`config.mk`:
```
export PLATFORM = asap7
export DESIGN_NAME = ehl_or
export DESIGN_NICKNAME = d
export VERILOG_FILES = /design/src/rtl/ehl_or.sv
export SDC_FILE = /design/constraint.sdc
export NUM_CORES = 1
export LEC_CHECK = 0
export BUFFER_PORTS_ARGS = -buffer_cell BUFx2_ASAP7_75t_R
export CAP_MARGIN = 25
export CORE_MARGIN = 1
export CORE_UTILIZATION = 39
export CORNER = BC
export CTS_CLUSTER_SIZE = 10
export DETAILED_ROUTE_END_ITERATION = 8
export GPL_ROUTABILITY_DRIVEN = 0
export HOLD_SLACK_MARGIN = 5.0
export PLACE_DENSITY_LB_ADDON = 0.2
export SKIP_CTS_REPAIR_TIMING = 1
export SKIP_LAST_GASP = 1
export SLEW_MARGIN = 40
export SYNTH_ARGS = -nofsm -noshare
export SYNTH_HDL_FRONTEND = slang
export SYNTH_SLANG_ARGS = --single-unit
```
`constraint.sdc`:
```
# times in ps, capacitances in fF
create_clock -name clk -period 230 [get_ports clk]
set_clock_uncertainty 5 [all_clocks]
set_input_delay 46 -clock clk [delete_from_list [all_inputs] [get_ports clk]]
set_output_delay 46 -clock clk [all_outputs]
set_load 0.5 [all_outputs]
```
`src/rtl/ehl_or.sv`:
```
// ehl_or -- bitwise two-input OR with a registered copy and a toggle counter.
//
// Parameters
//   TECHNOLOGY : 0 = generic behavioural OR; 1/2 = per-bit OR cell instances;
//                any other value falls back to generic.
//   WIDTH      : data width (1..64).
//   CNT_W      : toggle counter width (4..32).
// Ports
//   clk        : rising-edge clock for data_q / toggle_cnt.
//   rst        : synchronous active-high reset.
//   data_a/b   : OR operands; may carry clocks or asynchronous signals.
//   data_o     : combinational data_a | data_b (no clock/reset dependence).
//   data_q     : data_o registered once.
//   toggle_cnt : saturating count of cycles in which data_q changed.

// Cell flavour A: plain gate primitive, a single OR stage.
module ehl_or_cell_a (
  input  logic i_a,
  input  logic i_b,
  output logic o_y
);
  or u_or (o_y, i_a, i_b);
endmodule

// Cell flavour B: single-stage OR modelled as an operator.
module ehl_or_cell_b (
  input  logic i_a,
  input  logic i_b,
  output logic o_y
);
  assign o_y = i_a | i_b;
endmodule

module ehl_or #(
  parameter int TECHNOLOGY = 0,
  parameter int WIDTH      = 1,
  parameter int CNT_W      = 16
) (
  input  logic             clk,
  input  logic             rst,
  input  logic [WIDTH-1:0] data_a,
  input  logic [WIDTH-1:0] data_b,
  output logic [WIDTH-1:0] data_o,
  output logic [WIDTH-1:0] data_q,
  output logic [CNT_W-1:0] toggle_cnt
);

  logic [WIDTH-1:0] w_or;
  logic [WIDTH-1:0] r_q;
  logic [CNT_W-1:0] r_cnt;

  // One OR cell per bit, nothing else in the path: a clock-OR built from
  // these has no reconvergence and therefore no extra glitch source.
  generate
    if (TECHNOLOGY == 1) begin : g_cell_a
      for (genvar i = 0; i < WIDTH; i++) begin : g_bit
        ehl_or_cell_a u_cell (.i_a(data_a[i]), .i_b(data_b[i]), .o_y(w_or[i]));
      end
    end else if (TECHNOLOGY == 2) begin : g_cell_b
      for (genvar i = 0; i < WIDTH; i++) begin : g_bit
        ehl_or_cell_b u_cell (.i_a(data_a[i]), .i_b(data_b[i]), .o_y(w_or[i]));
      end
    end else begin : g_generic
      assign w_or = data_a | data_b;
    end
  endgenerate

  assign data_o = w_or;

  // No initial values: state is unknown until the first reset edge.
  always_ff @(posedge clk) begin
    if (rst) begin
      r_q   <= '0;
      r_cnt <= '0;
    end else begin
      r_q <= w_or;
      // Count a cycle when the value about to load differs from data_q;
      // stop at all-ones and hold there until reset.
      if ((w_or != r_q) && (r_cnt != {CNT_W{1'b1}}))
        r_cnt <= r_cnt + CNT_W'(1);
    end
  end

  assign data_q     = r_q;
  assign toggle_cnt = r_cnt;

endmodule

```
`asap7_excerpts/config.mk`:
```
# Some lines of asap7/config.mk
# The design's config.mk overrides what is set with ?=.
export DONT_USE_CELLS          = *x1p*_ASAP7* *xp*_ASAP7*
export DONT_USE_CELLS          += SDF* ICG*
export MIN_ROUTING_LAYER       ?= M2
export MIN_CLK_ROUTING_LAYER   ?= M4
export MAX_ROUTING_LAYER       ?= M7
```
`asap7_excerpts/tech.lef`:
```
# Some lines of asap7/lef/asap7_tech_1x_201209.lef
LAYER M2
  TYPE ROUTING ;
  DIRECTION HORIZONTAL ;
  WIDTH 0.018 ;
  PITCH 0.045 0.036 ;
END M2
LAYER M3
  TYPE ROUTING ;
  DIRECTION VERTICAL ;
  PITCH 0.036 ;
  WIDTH 0.018 ;
END M3
LAYER M4
  TYPE ROUTING ;
  DIRECTION HORIZONTAL ;
  PITCH 0.048 ;
  WIDTH 0.024 ;
END M4
LAYER M5
  TYPE ROUTING ;
  DIRECTION VERTICAL ;
  PITCH 0.048 ;
  WIDTH 0.024 ;
END M5
LAYER M6
  TYPE ROUTING ;
  DIRECTION HORIZONTAL ;
  PITCH 0.064 ;
  WIDTH 0.032 ;
END M6
LAYER M7
  TYPE ROUTING ;
  DIRECTION VERTICAL ;
  PITCH 0.064 ;
  WIDTH 0.032 ;
  TYPE ROUTING ;
  DIRECTION VERTICAL ;
END M7
# Some lines of asap7/lef/asap7sc7p5t_28_R_1x_220121a.lef
SITE asap7sc7p5t
  CLASS CORE ;
  SIZE 0.054 BY 0.270 ;
END asap7sc7p5t
```
`asap7_excerpts/setRC.tcl`:
```
# Some lines of asap7/setRC.tcl
# Resistance in kohm and capacitance in fF, per um of wire. Final timing uses extracted values instead.
set_layer_rc -layer M2 -resistance 4.62311E-02 -capacitance 1.84542E-01
set_layer_rc -layer M3 -resistance 3.63251E-02 -capacitance 1.53955E-01
set_layer_rc -layer M4 -resistance 2.03083E-02 -capacitance 1.89434E-01
set_layer_rc -layer M5 -resistance 1.93005E-02 -capacitance 1.71593E-01
set_layer_rc -layer M6 -resistance 1.18619E-02 -capacitance 1.76146E-01
set_layer_rc -layer M7 -resistance 1.25311E-02 -capacitance 1.47030E-01
set_wire_rc -signal -resistance 3.23151E-02 -capacitance 1.73323E-01
set_wire_rc -clock -resistance 5.13971E-02 -capacitance 1.44549E-01
```
`asap7_excerpts/cells.lib`:
```
/* Excerpt of the cell library that the flow read, with its values unchanged. It holds, for a
   selection of cell families, the type with the most instances after synthesis of run 1. Some cells
   of the worst setup path after synthesis of run 1 are included. Delay tables are given for some
   arcs of that path. Where several tables fit an arc's edges, the slowest sets its delay; tables
   that set no delay on this path are left out. Further tables are examples, with their first few
   index points only. Units and nominal conditions, the same in each file, are given once.
   Everything else is left out. */
/* asap7/lib/NLDM/asap7sc7p5t_AO_RVT_FF_nldm_211120.lib.gz */
library (asap7sc7p5t_AO_RVT_FF_nldm_211120) {
  delay_model : table_lookup;
  capacitive_load_unit (1,ff);
  leakage_power_unit : "1pW";
  time_unit : "1ps";
  voltage_unit : "1V";
  nom_temperature : 0;
  nom_voltage : 0.77;
  operating_conditions (PVT_0P77V_0C) {
    process : 1;
    temperature : 0;
    voltage : 0.77;
  }
  cell (AO21x1_ASAP7_75t_R) {
    area : 0.08748;
    leakage_power () {
      value : 82.0151;
    }
    pin (Y) {
      direction : output;
      function : "(A1 * A2) + (B)";
    }
    pin (A1) {
      direction : input;
      capacitance : 0.620008;
    }
    pin (A2) {
      direction : input;
      capacitance : 0.634173;
    }
    pin (B) {
      direction : input;
      capacitance : 0.634463;
    }
  }
}
/* asap7/lib/NLDM/asap7sc7p5t_INVBUF_RVT_FF_nldm_220122.lib.gz */
library (asap7sc7p5t_INVBUF_RVT_FF_nldm_211120) {
  cell (INVx1_ASAP7_75t_R) {
    area : 0.04374;
    leakage_power () {
      value : 32.6162;
    }
    pin (Y) {
      direction : output;
      function : "!A";
    }
    pin (A) {
      direction : input;
      capacitance : 0.683716;
    }
  }
}
/* asap7/lib/NLDM/asap7sc7p5t_OA_RVT_FF_nldm_211120.lib.gz */
library (asap7sc7p5t_OA_RVT_FF_nldm_211120) {
  lu_table_template (delay_template_7x7_x1) {
    variable_1 : input_net_transition;
    variable_2 : total_output_net_capacitance;
  }
  cell (OA211x2_ASAP7_75t_R) {
    area : 0.11664;
    leakage_power () {
      value : 109.87;
    }
    pin (Y) {
      direction : output;
      function : "(A1 * B * C) + (A2 * B * C)";
      timing () {
        related_pin : "B";
        timing_sense : positive_unate;
        timing_type : combinational;
        when : "(A1 * A2 * C)";
        cell_fall (delay_template_7x7_x1) {
          index_1 ("5, 10, 20, 40, 80, 160, 320");
          index_2 ("1.44, 2.88, 5.76, 11.52, 23.04, 46.08, 92.16");
          values ( \
            "25.5709, 28.4498, 33.0229, 40.6906, 54.6497, 81.6411, 135.344", \
            "27.1545, 30.0301, 34.6137, 42.2793, 56.2518, 83.2508, 136.919", \
            "30.2822, 33.1619, 37.7473, 45.4664, 59.4371, 86.4662, 140.152", \
            "37.2423, 40.0897, 44.6696, 52.339, 66.1468, 93.1346, 146.809", \
            "48.6831, 51.7503, 56.5542, 64.3494, 78.3568, 105.297, 158.872", \
            "65.2794, 68.6959, 73.9071, 82.1731, 96.3258, 123.216, 176.919", \
            "90.0987, 93.9446, 99.7867, 108.586, 123.282, 150.49, 204.032" \
          );
        }
      }
    }
    pin (A1) {
      direction : input;
      capacitance : 0.541166;
    }
    pin (A2) {
      direction : input;
      capacitance : 0.570419;
    }
    pin (B) {
      direction : input;
      capacitance : 0.437017;
    }
    pin (C) {
      direction : input;
      capacitance : 0.447261;
    }
  }
}
/* asap7/lib/NLDM/asap7sc7p5t_SIMPLE_RVT_FF_nldm_211120.lib.gz */
library (asap7sc7p5t_SIMPLE_RVT_FF_nldm_250407) {
  lu_table_template (delay_template_7x7) {
    variable_1 : input_net_transition;
    variable_2 : total_output_net_capacitance;
  }
  cell (OR4x1_ASAP7_75t_R) {
    area : 0.10206;
    cell_leakage_power : 68.2901;
    leakage_power () {
      value : 68.2901;
    }
    pin (Y) {
      direction : output;
      function : "(A) + (B) + (C) + (D)";
    }
    pin (A) {
      direction : input;
      capacitance : 0.65693;
    }
    pin (B) {
      direction : input;
      capacitance : 0.613645;
    }
    pin (C) {
      direction : input;
      capacitance : 0.612334;
    }
    pin (D) {
      direction : input;
      capacitance : 0.630443;
    }
  }
  cell (OR5x1_ASAP7_75t_R) {
    area : 0.11664;
    pin (Y) {
      direction : output;
      function : "(A) + (B) + (C) + (D) + (E)";
      timing () {
        related_pin : "D";
        timing_sense : positive_unate;
        timing_type : combinational;
        cell_fall (delay_template_7x7) {
          index_1 ("5, 10, 20, 40, 80, 160, 320");
          index_2 ("0.72, 1.44, 2.88, 5.76, 11.52, 23.04, 46.08");
          values ( \
            "31.0154, 34.1902, 39.3472, 47.8413, 62.5728, 89.858, 143.277", \
            "31.9488, 35.1254, 40.2692, 48.7728, 63.4906, 90.7866, 144.206", \
            "33.6021, 36.7786, 41.9195, 50.4247, 65.15, 92.4509, 145.871", \
            "36.3921, 39.5975, 44.7668, 53.2798, 68.0244, 95.3381, 148.739", \
            "40.2084, 43.5131, 48.8743, 57.6098, 72.5667, 99.9795, 153.383", \
            "46.3699, 49.8347, 55.3851, 64.3203, 79.5006, 107.21, 160.851", \
            "57.3596, 61.1592, 67.1435, 76.5934, 92.1576, 120.086, 173.673" \
          );
        }
      }
    }
    pin (A) {
      direction : input;
      capacitance : 0.56734;
    }
    pin (B) {
      direction : input;
      capacitance : 0.522478;
    }
    pin (C) {
      direction : input;
      capacitance : 0.520474;
    }
    pin (D) {
      direction : input;
      capacitance : 0.52088;
    }
    pin (E) {
      direction : input;
      capacitance : 0.561649;
    }
  }
}
/* asap7/lib/NLDM/asap7sc7p5t_SEQ_RVT_FF_nldm_220123.lib */
library (asap7sc7p5t_SEQ_RVT_FF_nldm_220123) {
  power_lut_template (passive_power_template_7x1) {
    variable_1 : input_transition_time;
  }
  cell (DFFHQNx1_ASAP7_75t_R) {
    area : 0.2916;
    leakage_power () {
      value : 150.698;
    }
    pin (QN) {
      direction : output;
      function : "IQN";
    }
    pin (CLK) {
      direction : input;
      capacitance : 0.52201;
      internal_power () {
        when : "(!D * !QN)";
        fall_power (passive_power_template_7x1) {
          index_1 ("5, 10, 20");
          values ( \
            "0.729938, 0.724046, 0.718802" \
          );
        }
      }
    }
    pin (D) {
      direction : input;
      capacitance : 0.62135;
    }
    ff (IQN,IQNN) {
      clocked_on : "CLK";
      next_state : "!D";
    }
  }
}
```
# --- Word level (Yosys, flattened, before mapping) ---
# Cells that the tools add are included.
word_totals:
  input_bits: 4
  reg_bits: 17
classes:
  n_eq_ne: 2
  bitwise: 1
  add_sub_neg: 1
  reduce_logical: 1
op_table:
  columns: ["operator", "n"]
  rows:
  - ["adder 16 x 1 -> 16 bit, second input constant", 1]
  - ["inequality test 16 bit, second input constant", 1]
  - ["logical AND 1 bit", 1]
  - ["inequality test 1 bit", 1]
  - ["OR 1 bit", 1]

# --- Logic depth before layout (Yosys ltp) ---
# Gate-level depths: netlist of run 1.
logic_depth:
  ltp_word: 3
  ltp_mapped: 5
  depth_no_buf: 4

# --- Worst setup path after synthesis of run 1 ---
# Ideal clock, no wire load.
synth_timing:
  path_kind: "reg2reg"
  startpoint: "register r_cnt[1] (netlist: toggle_cnt[1])"
  endpoint: "register r_cnt[12] (netlist: toggle_cnt[12])"
  required_time_ps: 214.9
  arrival_time_ps: 180.2
  n_path_buf: 0
  path_stages_with_launch: 5
  setup_slack_ps: 34.7
  path_cell_list: "DFFHQNx1 > OR5x1 > AO21x2 > OR5x1 > OA211x2"
synth_between:
  elab_chain_len: 2
  word_cells_on_any_way: 3
  cone_classes: "add/sub: 1; eq/ne: 1; reduce/logical: 1"
synth_lines:
  columns: ["item", "line", "text"]
  rows:
  - ["from (decl)", "50", "logic [CNT_W-1:0] r_cnt;"]
  - ["from (signal assigned)", "80", "r_cnt <= r_cnt + CNT_W'(1);"]
  - ["parallel branches: the longest is 2 deep, another holds adder 16 x 1 -> 16 bit", null, null]
# Several ways; the timed one is not identified.
# A chain may end at the register's enable or synchronous reset.

# --- Worst setup path after layout of run 1 ---
layout_timing:
  startpoint: "register r_cnt[9] (netlist: toggle_cnt[9])"
  endpoint: "register r_cnt[3] (netlist: toggle_cnt[3])"
layout_between:
  elab_chain_len: 2
layout_lines:
  columns: ["item", "line", "text"]
  rows:
  - ["inequality test 16 bit", "79", "if ((w_or != r_q) && (r_cnt != {CNT_W{1'b1}}))"]
  - ["logical AND 1 bit", "79", null]
# No other way between the ends.

# --- Use of the excerpt's cells after synthesis of run 1 ---
synth_cells_by_type:
  columns: ["cell_type", "n", "total_area_um2"]
  rows:
  - ["INVx1", 20, 0.875]
  - ["DFFHQNx1", 17, 4.957]
  - ["OA211x2", 6, 0.700]
  - ["OR4x1", 5, 0.510]
  - ["AO21x1", 5, 0.437]
  - ["OR5x1", 4, 0.467]
  - ["other types (23)", 48, 5.336]
  - ["all cells", 105, 13.282]

# --- Slew, load and delay along the worst setup path after synthesis of run 1 ---
# Ideal clock, no wire load.
synth_path_start:
  path_kind: "reg2reg"
  launch_clock_arrival_ps: 0.0
synth_path_arcs:
  columns: ["cell_type", "pins", "edges", "input_slew_ps", "output_load_fF", "arc_delay_ps"]
  rows:
  - ["DFFHQNx1", "CLK->QN", "rise->fall", 0.0, 4.05, 43.6]
  - ["OR5x1", "C->Y", "fall->fall", 30.2, 3.51, 44.4]
  - ["AO21x2", "B->Y", "fall->fall", 25.7, 5.29, 28.6]
  - ["OR5x1", "D->Y", "fall->fall", 17.7, 1.43, 36.3]
  - ["OA211x2", "B->Y", "fall->fall", 15.5, 0.62, 27.2]
synth_capture:
  arrival_time_ps: 180.2
  required_time_ps: 214.9
  setup_slack_ps: 34.7

==> results of run 1 <==
## cells in the final DEF (no fill, tap or decap), types with 5 or more instances in the layout
| cell type | n |
|---|---|
| AO21x1 | 5 |
| OR4x1 | 5 |
| OA211x2 | 6 |
| BUFx2 | 24 |
| DFFHQNx1 | 17 |
| INVx1 | 20 |
## sequential cells by signal, indices dropped and copies added (netlist names)
signal,flops
data_q,1
toggle_cnt,16
## synthesized netlist by cell type
| library cell | n | area share (%) |
|---|---|---|
| AND2x2 | 2 | 1.3 |
| NOR2x1 | 4 | 2.6 |
| OAI21x1 | 2 | 1.8 |
| NAND3x1 | 1 | 1.2 |
| AND4x2 | 1 | 0.88 |
| DFFHQNx1 | 17 | 37 |
| BUFx3 | 2 | 1.3 |
| AOI221x1 | 1 | 1.5 |
| AND3x1 | 3 | 2.0 |
| OR3x2 | 1 | 0.77 |
| OA211x2 | 6 | 5.3 |
| AOI211x1 | 4 | 5.3 |
| BUFx2 | 1 | 0.55 |
| OR4x2 | 4 | 3.5 |
| NAND2x1 | 4 | 2.6 |
| OR5x1 | 4 | 3.5 |
| OA21x2 | 2 | 1.5 |
| INVx1 | 20 | 6.6 |
| AND4x1 | 1 | 0.77 |
| AO21x1 | 5 | 3.3 |
| OR2x2 | 4 | 2.6 |
| OR3x4 | 2 | 2.0 |
| OR3x1 | 1 | 0.66 |
| OR4x1 | 5 | 3.8 |
| OR2x4 | 1 | 0.88 |
| AOI21x1 | 4 | 3.5 |
| AO21x2 | 1 | 0.77 |
| AND5x1 | 1 | 0.88 |
| NOR3x1 | 1 | 1.2 |
## path summary, 6_finish.rpt
check,cells after the start,to,startpoint,slack (ps)
max,4,toggle_cnt[3],toggle_cnt[9],35
min,2,toggle_cnt[15],rst,22
max reg2reg,4,toggle_cnt[3],toggle_cnt[9],35
min reg2reg,1,toggle_cnt[15],toggle_cnt[15],34
## stage by stage
stage | setup slack, ps | total power (µW) | utilization [%]
after floorplan | 34.7 | 133 | -
after global placement | 25.0 | 138 | 48.5
after detailed placement | 24.0 | 138 | 48.5
after CTS | 35.5 | 220 | 49.8
after global routing | 29.2 | 223 | 49.8
final | 34.7 | 218 | 49.8
## metal layers
metal | part of all wire, % | up-vias
M2 | 38 | 530
M5 | 6.5 | 0
M4 | 6.9 | 18
M1 | - | 420
M3 | 49 | 43
M6 | 0 | 0
M7 | 0 | -
## power by group
group	internal, µW	total (µW)	switching (µW)
Clock	47.0	84.2	37.2
Sequential	113	115	1.96
Combinational	8.61	18.7	10.1
Total	169	218	49.3
## logic make-up (layout without fill, tap and decap cells)
group / Yosys count / in the layout / synth area share, %
and+or+nand+nor: 40 / 40 / 31.3
AOI/OAI and AO/OA: 25 / 25 / 22.9
buffers and inverters: 23 / 46 / 8.45
DFF: 17 / 17 / 37.3
## final cells by class
type	instances	area, µm²	area share [%]
multi-input cells	65	7.20	44.1
well taps	42	1.22	7.50
clock buffers	4	0.452	2.77
inverters	20	0.875	5.36
repair buffers	22	1.62	9.91
flip-flops and latches	17	4.96	30.4
==> out/results.txt, run 1 <==
Outcome -> finished, final reports clean
Gr ovfl total -> 0
Port bufs -> 21
M2 wire length -> 93 µm
Vias -> 1011
Diode count -> 0
GRT M4 Usage -> 2.01%
Chip Height -> 7.84 µm
Max stage delay on crit path -> 51 ps
CP Cell Sequence -> OR4x1 > OR4x1 > AND5x1 > AOI211x1
Share of the yosys chip area belonging to registers -> 37.3%
Synth Instances -> 105
CP Max Fanout -> 8
WP buf/inv -> 0
Drc violations -> 0
Fin area -> 16.3 µm²
Crit path DAT -> 214 ps
Crit share post-route -> 84.9%
M3 Usage GRT -> 11.4%
Mapped Nets -> 109
Die Area -> 61.4 µm²
Placed insts -> 166
Final hold violations -> 0
Wirelength per Cell -> 1.45 µm
CP Class -> reg -> reg
Fin Setup TNS -> 0 ps
Grt peak-use layer -> M3
Area Growth Syn to Fin -> 22.9%
Final WL -> 247 µm
Max clock buf depth -> 2
Initial Utilization -> 40.5%
RSZ-0062 raised after global routing -> no
Clk slew on worst S/H paths -> 23 ps
Maximum VDD drop -> 6.04 mV
CTS tree -> built
Post-DP HPWL -> 198 µm
Num CTS Buffers -> 3
Core Rows -> 21
# IOs -> 22
First-pass GRT wire length -> 421 µm
Synth warn -> 1
Most frequent CP cell -> OR4x1
Worst min-delay path category -> in -> reg
M3 WL post-DR -> 120 µm
Avg Inst Size Synth -> 0.126 µm²
Setup-failing EPs final -> 0
CP Data Required Time -> 249 ps
Pwr Density -> 13300 nW/µm²
Largest net degree at the start of global routing -> 12
Slew HR -> 82.0%
Endpoint class of the critical path -> register
Total track usage -> 5.49%
Filler Cells Inserted -> 173
CP delay by family, top -> simple AND/OR/NAND/NOR gates
Core area -> 32.8 µm²
Flops & latches, synth -> 17
Worst-skew pair later-pin latency -> 33 ps
Die X -> 7.84 µm
Starting DRT DRC Count -> 16
Final Slew Violations -> 0
Slowest CP cell -> DFFHQNx1
Syn Std Cell Area -> 13.3 µm²
Slew @ Worst Pin -> 57.5 ps
Max_cap viols -> 0
WL M4 -> 17 µm
Synth cell types -> 29
Critical path launch point type -> register
Finished Layout Cells -> 170
Final hold slack -> 22.1 ps
H-Tree Depth -> 1
M2 Usage GRT -> 10.6%
Final nets -> 133
Clock root cell -> BUFx2
Vias per cell -> 5.95
Antenna viol nets, final -> 0
Clk sinks -> 17
Initial DRT Pass Iterations -> 4
Final Critical Period -> 195 ps
Share of cells above drive strength 1 -> 39.1%
FMAX -> 5120 MHz
P_leak -> 0.00988 µW
Placed cell area -> 15.9 µm²
Number of global-route vias before repair -> 993
(Power assumes the default switching activity.)
==> inputs of run 2 (changes only) <==
Clock period 230 ps to 200 ps, I/O delays scaled along.
==> run 2 against run 1 <==
  * Non-clock buffer count rose by 15
  * Register-to-register slack got worse by 20 ps
  * Maximum frequency rose by 5.4%
  * Sequential power rose by 14%
  * Sequential share of layout area fell by 2.3 points
  * Worst setup slack got worse by 20 ps
  * Final cell count rose by 8.8%
  * Clock-buffer cell count did not move
  * Via count rose by 5.6%
  * Wire length rose by 8.5%
  * Worst hold slack improved by 2.0 ps
  * Combinational power rose by 43%
  * Critical path type unchanged
  * Largest power group unchanged
==> out/results.txt, run 2 (same netlist as run 1, synthesis figures left out) <==
Critical path launch point type -> register (unchanged)
Clk sinks -> 17 (unchanged)
First-pass GRT wire length -> 449 µm (was 421 µm)
Worst Hold Path EP -> toggle_cnt[15] (unchanged)
Max clock buf depth -> 2 (unchanged)
Final Slew Violations -> 0 (unchanged)
Initial Utilization -> 40.5% (unchanged)
Maximum VDD drop -> 7.11 mV (was 6.04 mV)
Die X -> 7.84 µm (unchanged)
Worst min-delay path category -> in -> reg (unchanged)
Core area -> 32.8 µm² (unchanged)
Clock root cell -> BUFx2 (unchanged)
Gate power share -> 10.5% (was 8.6%)
Number of flip-flops in the largest register -> 16 (unchanged)
Die Area -> 61.4 µm² (unchanged)
Diode count -> 0 (unchanged)
CP Class -> reg -> reg (unchanged)
Core Rows -> 21 (unchanged)
Crit share post-route -> 92.7% (was 84.9%)
Final nets -> 148 (was 133)
Setup-failing EPs final -> 0 (unchanged)
Worst setup startpoint -> toggle_cnt[3] (was toggle_cnt[9])
Num CTS Buffers -> 3 (unchanged)
Worst Hold Launch -> rst (unchanged)
Drc violations -> 0 (unchanged)
Most common cell after layout, fill and taps aside -> BUFx2 (unchanged)
Slew @ Worst Pin -> 56.9 ps (was 57.5 ps)
Int Power -> 197 µW (was 169 µW)
Antenna viol nets, final -> 0 (unchanged)
Switching share of power -> 22.6% (about the same)
Net load switching power -> 57.7 µW (was 49.3 µW)
Final Critical Period -> 185 ps (was 195 ps)
Total track usage -> 5.83% (was 5.49%)
Worst reg-to-reg path cell count -> 5 (was 4)
Slew HR -> 82.2% (was 82.0%)
Max_cap viols -> 0 (unchanged)
Vias per cell -> 5.77 (was 5.95)
Crit path DAT -> 205 ps (was 214 ps)
Final hold violations -> 0 (unchanged)
Chip Height -> 7.84 µm (unchanged)
Final WL -> 268 µm (was 247 µm)
Clk slew on worst S/H paths -> 23 ps (about the same)
CP Data Required Time -> 220 ps (was 249 ps)
Number of global-route vias before repair -> 1035 (was 993)
Endpoint class of the critical path -> register (unchanged)
Commonest cells after routing, fill and taps aside -> BUFx2, INVx1, DFFHQNx1, BUFx3, OA211x2 (was BUFx2, INVx1, DFFHQNx1, OA211x2)
Largest net degree at the start of global routing -> 12 (unchanged)
# IOs -> 22 (unchanged)
Fin Setup TNS -> 0 ps (unchanged)
Crit Reg-Reg Endpoint -> toggle_cnt[3] (unchanged)
Initial DRT Pass Iterations -> 3 (was 4)
Fin util -> 53.8% (was 49.8%)
Wirelength per Cell -> 1.45 µm (about the same)
Hold Path Stages -> 3 (was 2)
FMAX -> 5400 MHz (was 5120 MHz)
Share of cells above drive strength 1 -> 45.5% (was 39.1%)
Overall Power -> 255 µW (was 218 µW)
Outcome -> finished, final reports clean (unchanged)
Vias -> 1068 (was 1011)
R2r startpoint -> toggle_cnt[3] (was toggle_cnt[9])
CP Max Fanout -> 5 (was 8)
FF-to-FF setup slack -> 15 ps (was 35 ps)
Post-DP HPWL -> 217 µm (was 198 µm)
Worst-skew pair later-pin latency -> 33 ps (about the same)
Finished Layout Cells -> 185 (was 170)
Seq pwr share -> 51.5% (was 52.7%)
Placed insts -> 181 (was 166)
Port bufs -> 21 (unchanged)
P_leak -> 0.0119 µW (was 0.00988 µW)
H-Tree Depth -> 1 (unchanged)
CTS tree -> built (unchanged)
Starting DRT DRC Count -> 7 (was 16)
RSZ-0062 raised after global routing -> no (unchanged)
Gr ovfl total -> 0 (unchanged)
Clock network fraction of total power -> 38.0% (was 38.7%)
Area Growth Syn to Fin -> 32.8% (was 22.9%)
Pwr Density -> 14500 nW/µm² (was 13300 nW/µm²)
-- run 2: cell types whose count changed in the layout (fill, tap and decap cells not counted), sizes merged --
cell  delta
BUF     +15
-- run 2: critical path: stages, from the launching register on --
cell	delay (ps)
DFFHQNx1	45
OR5x1	38
BUFx3	17
OR4x1	33
AND5x1	26
AOI211x1	11
-- run 2: how the worst max path moves through the flow --
stage / end / depth (start not counted)
after global routing: toggle_cnt[3] / 5
final: toggle_cnt[3] / 5
after global placement: toggle_cnt[12] / 6
after detailed placement: toggle_cnt[12] / 6
after floorplan: toggle_cnt[12] / 4
after CTS: toggle_cnt[3] / 5
-- run 2: routing by layer --
metal | part of all wire (%) | GRT usage [%] | routed length (µm)
M3 | 46 | 11.6 | 124
M2 | 38 | 11.7 | 102
M7 | 0 | 0 | 0
M5 | 6.3 | 3.31 | 17
M4 | 9.0 | 2.01 | 24
M6 | 0 | 0 | 0
-- run 2: power groups by stage --
stage               Combinational [µW]  Sequential (µW)  Clock [µW]
floorplan                         14.8              138           0
global placement                  26.6              137           0
detailed placement                26.7              137           0
CTS                               26.9              131        98.1
global route                      28.0              131         102
finish                            26.7              131        97.0
-- run 2: metrics by stage --
stage          setup WS [ps]  cell area [µm²]  hold slack, ps
3_5_place_dp            6.49             17.2            33.9
3_3_place_gp            7.53             17.2            33.7
4_1_cts                 14.4             17.6            23.2
6_report                14.7             17.6            24.2
5_1_grt                 10.3             17.6            22.9
2_1_floorplan           4.74             13.3            32.2
-- run 2: area by class of cell --
type                    instances  area [µm²]
flip-flops and latches         17        4.96
repair buffers                 37        2.93
inverters                      20       0.875
clock buffers                   4       0.452
multi-input cells              65        7.20
well taps                      42        1.22
fillers                       180        15.1
==> inputs of run 3 (changes only) <==
Settings changed: CORE_ASPECT_RATIO from default to 0.7, CTS_CLUSTER_DIAMETER from default to 40.
==> run 3 against run 2 <==
  * Combinational power about the same
  * Highest routed layer unchanged
  * Clock-buffer cell count unchanged
  * Non-clock buffer count unchanged
==> out/results.txt, run 3 (same netlist as run 1, synthesis figures left out) <==
Max clock buf depth -> 2 (unchanged)
Diode count -> 0 (unchanged)
Die Area -> 61.8 µm² (was 61.4 µm²)
Starting DRT DRC Count -> 12 (was 7)
Initial DRT Pass Iterations -> 2 (was 3)
Max_cap viols -> 0 (unchanged)
Chip Height -> 6.88 µm (was 7.84 µm)
Post-DP HPWL -> 221 µm (was 217 µm)
Total track usage -> 5.74% (was 5.83%)
Endpoint class of the critical path -> register (unchanged)
Setup-failing EPs final -> 0 (unchanged)
Die X -> 8.98 µm (was 7.84 µm)
Slowest CP cell -> DFFHQNx1 (unchanged)
First-pass GRT wire length -> 455 µm (was 449 µm)
Core Rows -> 17 (was 21)
Worst-skew pair later-pin latency -> 33 ps (about the same)
Vias per cell -> 6.28 (was 5.77)
RSZ-0062 raised after global routing -> no (unchanged)
Core area -> 31.7 µm² (was 32.8 µm²)
Crit path DAT -> 205 ps (about the same)
Wirelength per Cell -> 1.60 µm (was 1.45 µm)
Fin Setup TNS -> 0 ps (unchanged)
Clk slew on worst S/H paths -> 22 ps (was 23 ps)
CP Cell Sequence -> OR5x1 > BUFx3 > OR4x1 > AND5x1 > AOI211x1 (unchanged)
Slew @ Worst Pin -> 53.4 ps (was 56.9 ps)
# IOs -> 22 (unchanged)
Final Slew Violations -> 0 (unchanged)
Share of cells above drive strength 1 -> 45.5% (unchanged)
Vias -> 1112 (was 1068)
Num CTS Buffers -> 3 (unchanged)
FMAX -> 5390 MHz (was 5400 MHz)
CTS tree -> built (unchanged)
Maximum VDD drop -> 2.49 mV (was 7.11 mV)
Max stage delay on crit path -> 45 ps (about the same)
CP Data Required Time -> 219 ps (was 220 ps)
CP Class -> reg -> reg (unchanged)
Number of flip-flops in the largest register -> 16 (unchanged)
Area Growth Syn to Fin -> 29.9% (was 32.8%)
Final Critical Period -> 185 ps (about the same)
Outcome -> finished, final reports clean (unchanged)
Critical path launch point type -> register (unchanged)
Final WL -> 283 µm (was 268 µm)
Crit share post-route -> 92.7% (about the same)
Final nets -> 148 (unchanged)
Drc violations -> 0 (unchanged)
Largest net degree at the start of global routing -> 12 (unchanged)
Most common cell after layout, fill and taps aside -> BUFx2 (unchanged)
Slew HR -> 83.3% (was 82.2%)
Gr ovfl total -> 0 (unchanged)
Number of global-route vias before repair -> 1029 (was 1035)
CP Max Fanout -> 5 (unchanged)
Clock root cell -> BUFx2 (unchanged)
Initial Utilization -> 41.9% (was 40.5%)
Worst min-delay path category -> in -> reg (unchanged)
Clk sinks -> 17 (unchanged)
Pwr Density -> 13100 nW/µm² (was 14500 nW/µm²)
Commonest cells after routing, fill and taps aside -> BUFx2, INVx1, DFFHQNx1, BUFx3, OA211x2 (unchanged)
Fin util -> 54.4% (was 53.8%)
Port bufs -> 21 (unchanged)
Final hold violations -> 0 (unchanged)
H-Tree Depth -> 1 (unchanged)
Antenna viol nets, final -> 0 (unchanged)
P_leak -> 0.0117 µW (was 0.0119 µW)
==> run 3: area by class of cell <==
class | count | area [µm²]
Multi-Input combinational cell | 65 | 7.20
Tap cell | 34 | 0.991
Clock buffer | 4 | 0.292
Fill cell | 202 | 14.5
Sequential cell | 17 | 4.96
Inverter | 20 | 0.875
Timing Repair Buffer | 37 | 2.93
==> run 3: path summary, 6_finish.rpt <==
kind	startpoint	cells after the start	to	slack (ps)
worst max register to register	toggle_cnt[3]	5	toggle_cnt[3]	15
worst min register to register	toggle_cnt[15]	1	toggle_cnt[15]	34
worst min-delay path	rst	3	toggle_cnt[15]	25
worst max-delay path	toggle_cnt[3]	5	toggle_cnt[3]	15
==> run 3: metrics by stage <==
step	hold slack, ps	instances	total power, µW	area, µm²	setup WS [ps]
3_5_place_dp	34.3	173	163	17.0	5.31
2_1_floorplan	32.2	105	153	13.3	4.74
4_1_cts	24.5	177	228	17.2	15.7
6_report	25.1	177	226	17.2	14.6
3_3_place_gp	34.0	173	163	17.0	6.73
5_1_grt	25.9	177	232	17.2	8.66
==> run 3: layer usage <==
layer / routed length, µm / global-route usage, % / vias up
M1: - / - / 450
M2: 126 / 14.4 / 572
M3: 118 / 9.80 / 75
M4: 28 / 2.31 / 15
M5: 9 / 1.73 / 0
M6: 0 / 0 / 0
M7: 0 / 0 / -
==> run 3: where the power goes <==
group,leakage [µW],internal [µW],switching [µW]
logic,0.00872,13.3,13.4
clock network,0.000174,26.8,41.2
registers,0.00279,130,1.55
total,0.0117,170,56.2
==> run 3: critical path, delay by kind of cell, from the launching register on <==
kind,cells,cell delay (ps)
flops,1,45
compound gates,1,11
simple gates,3,98
buf+inv,1,17
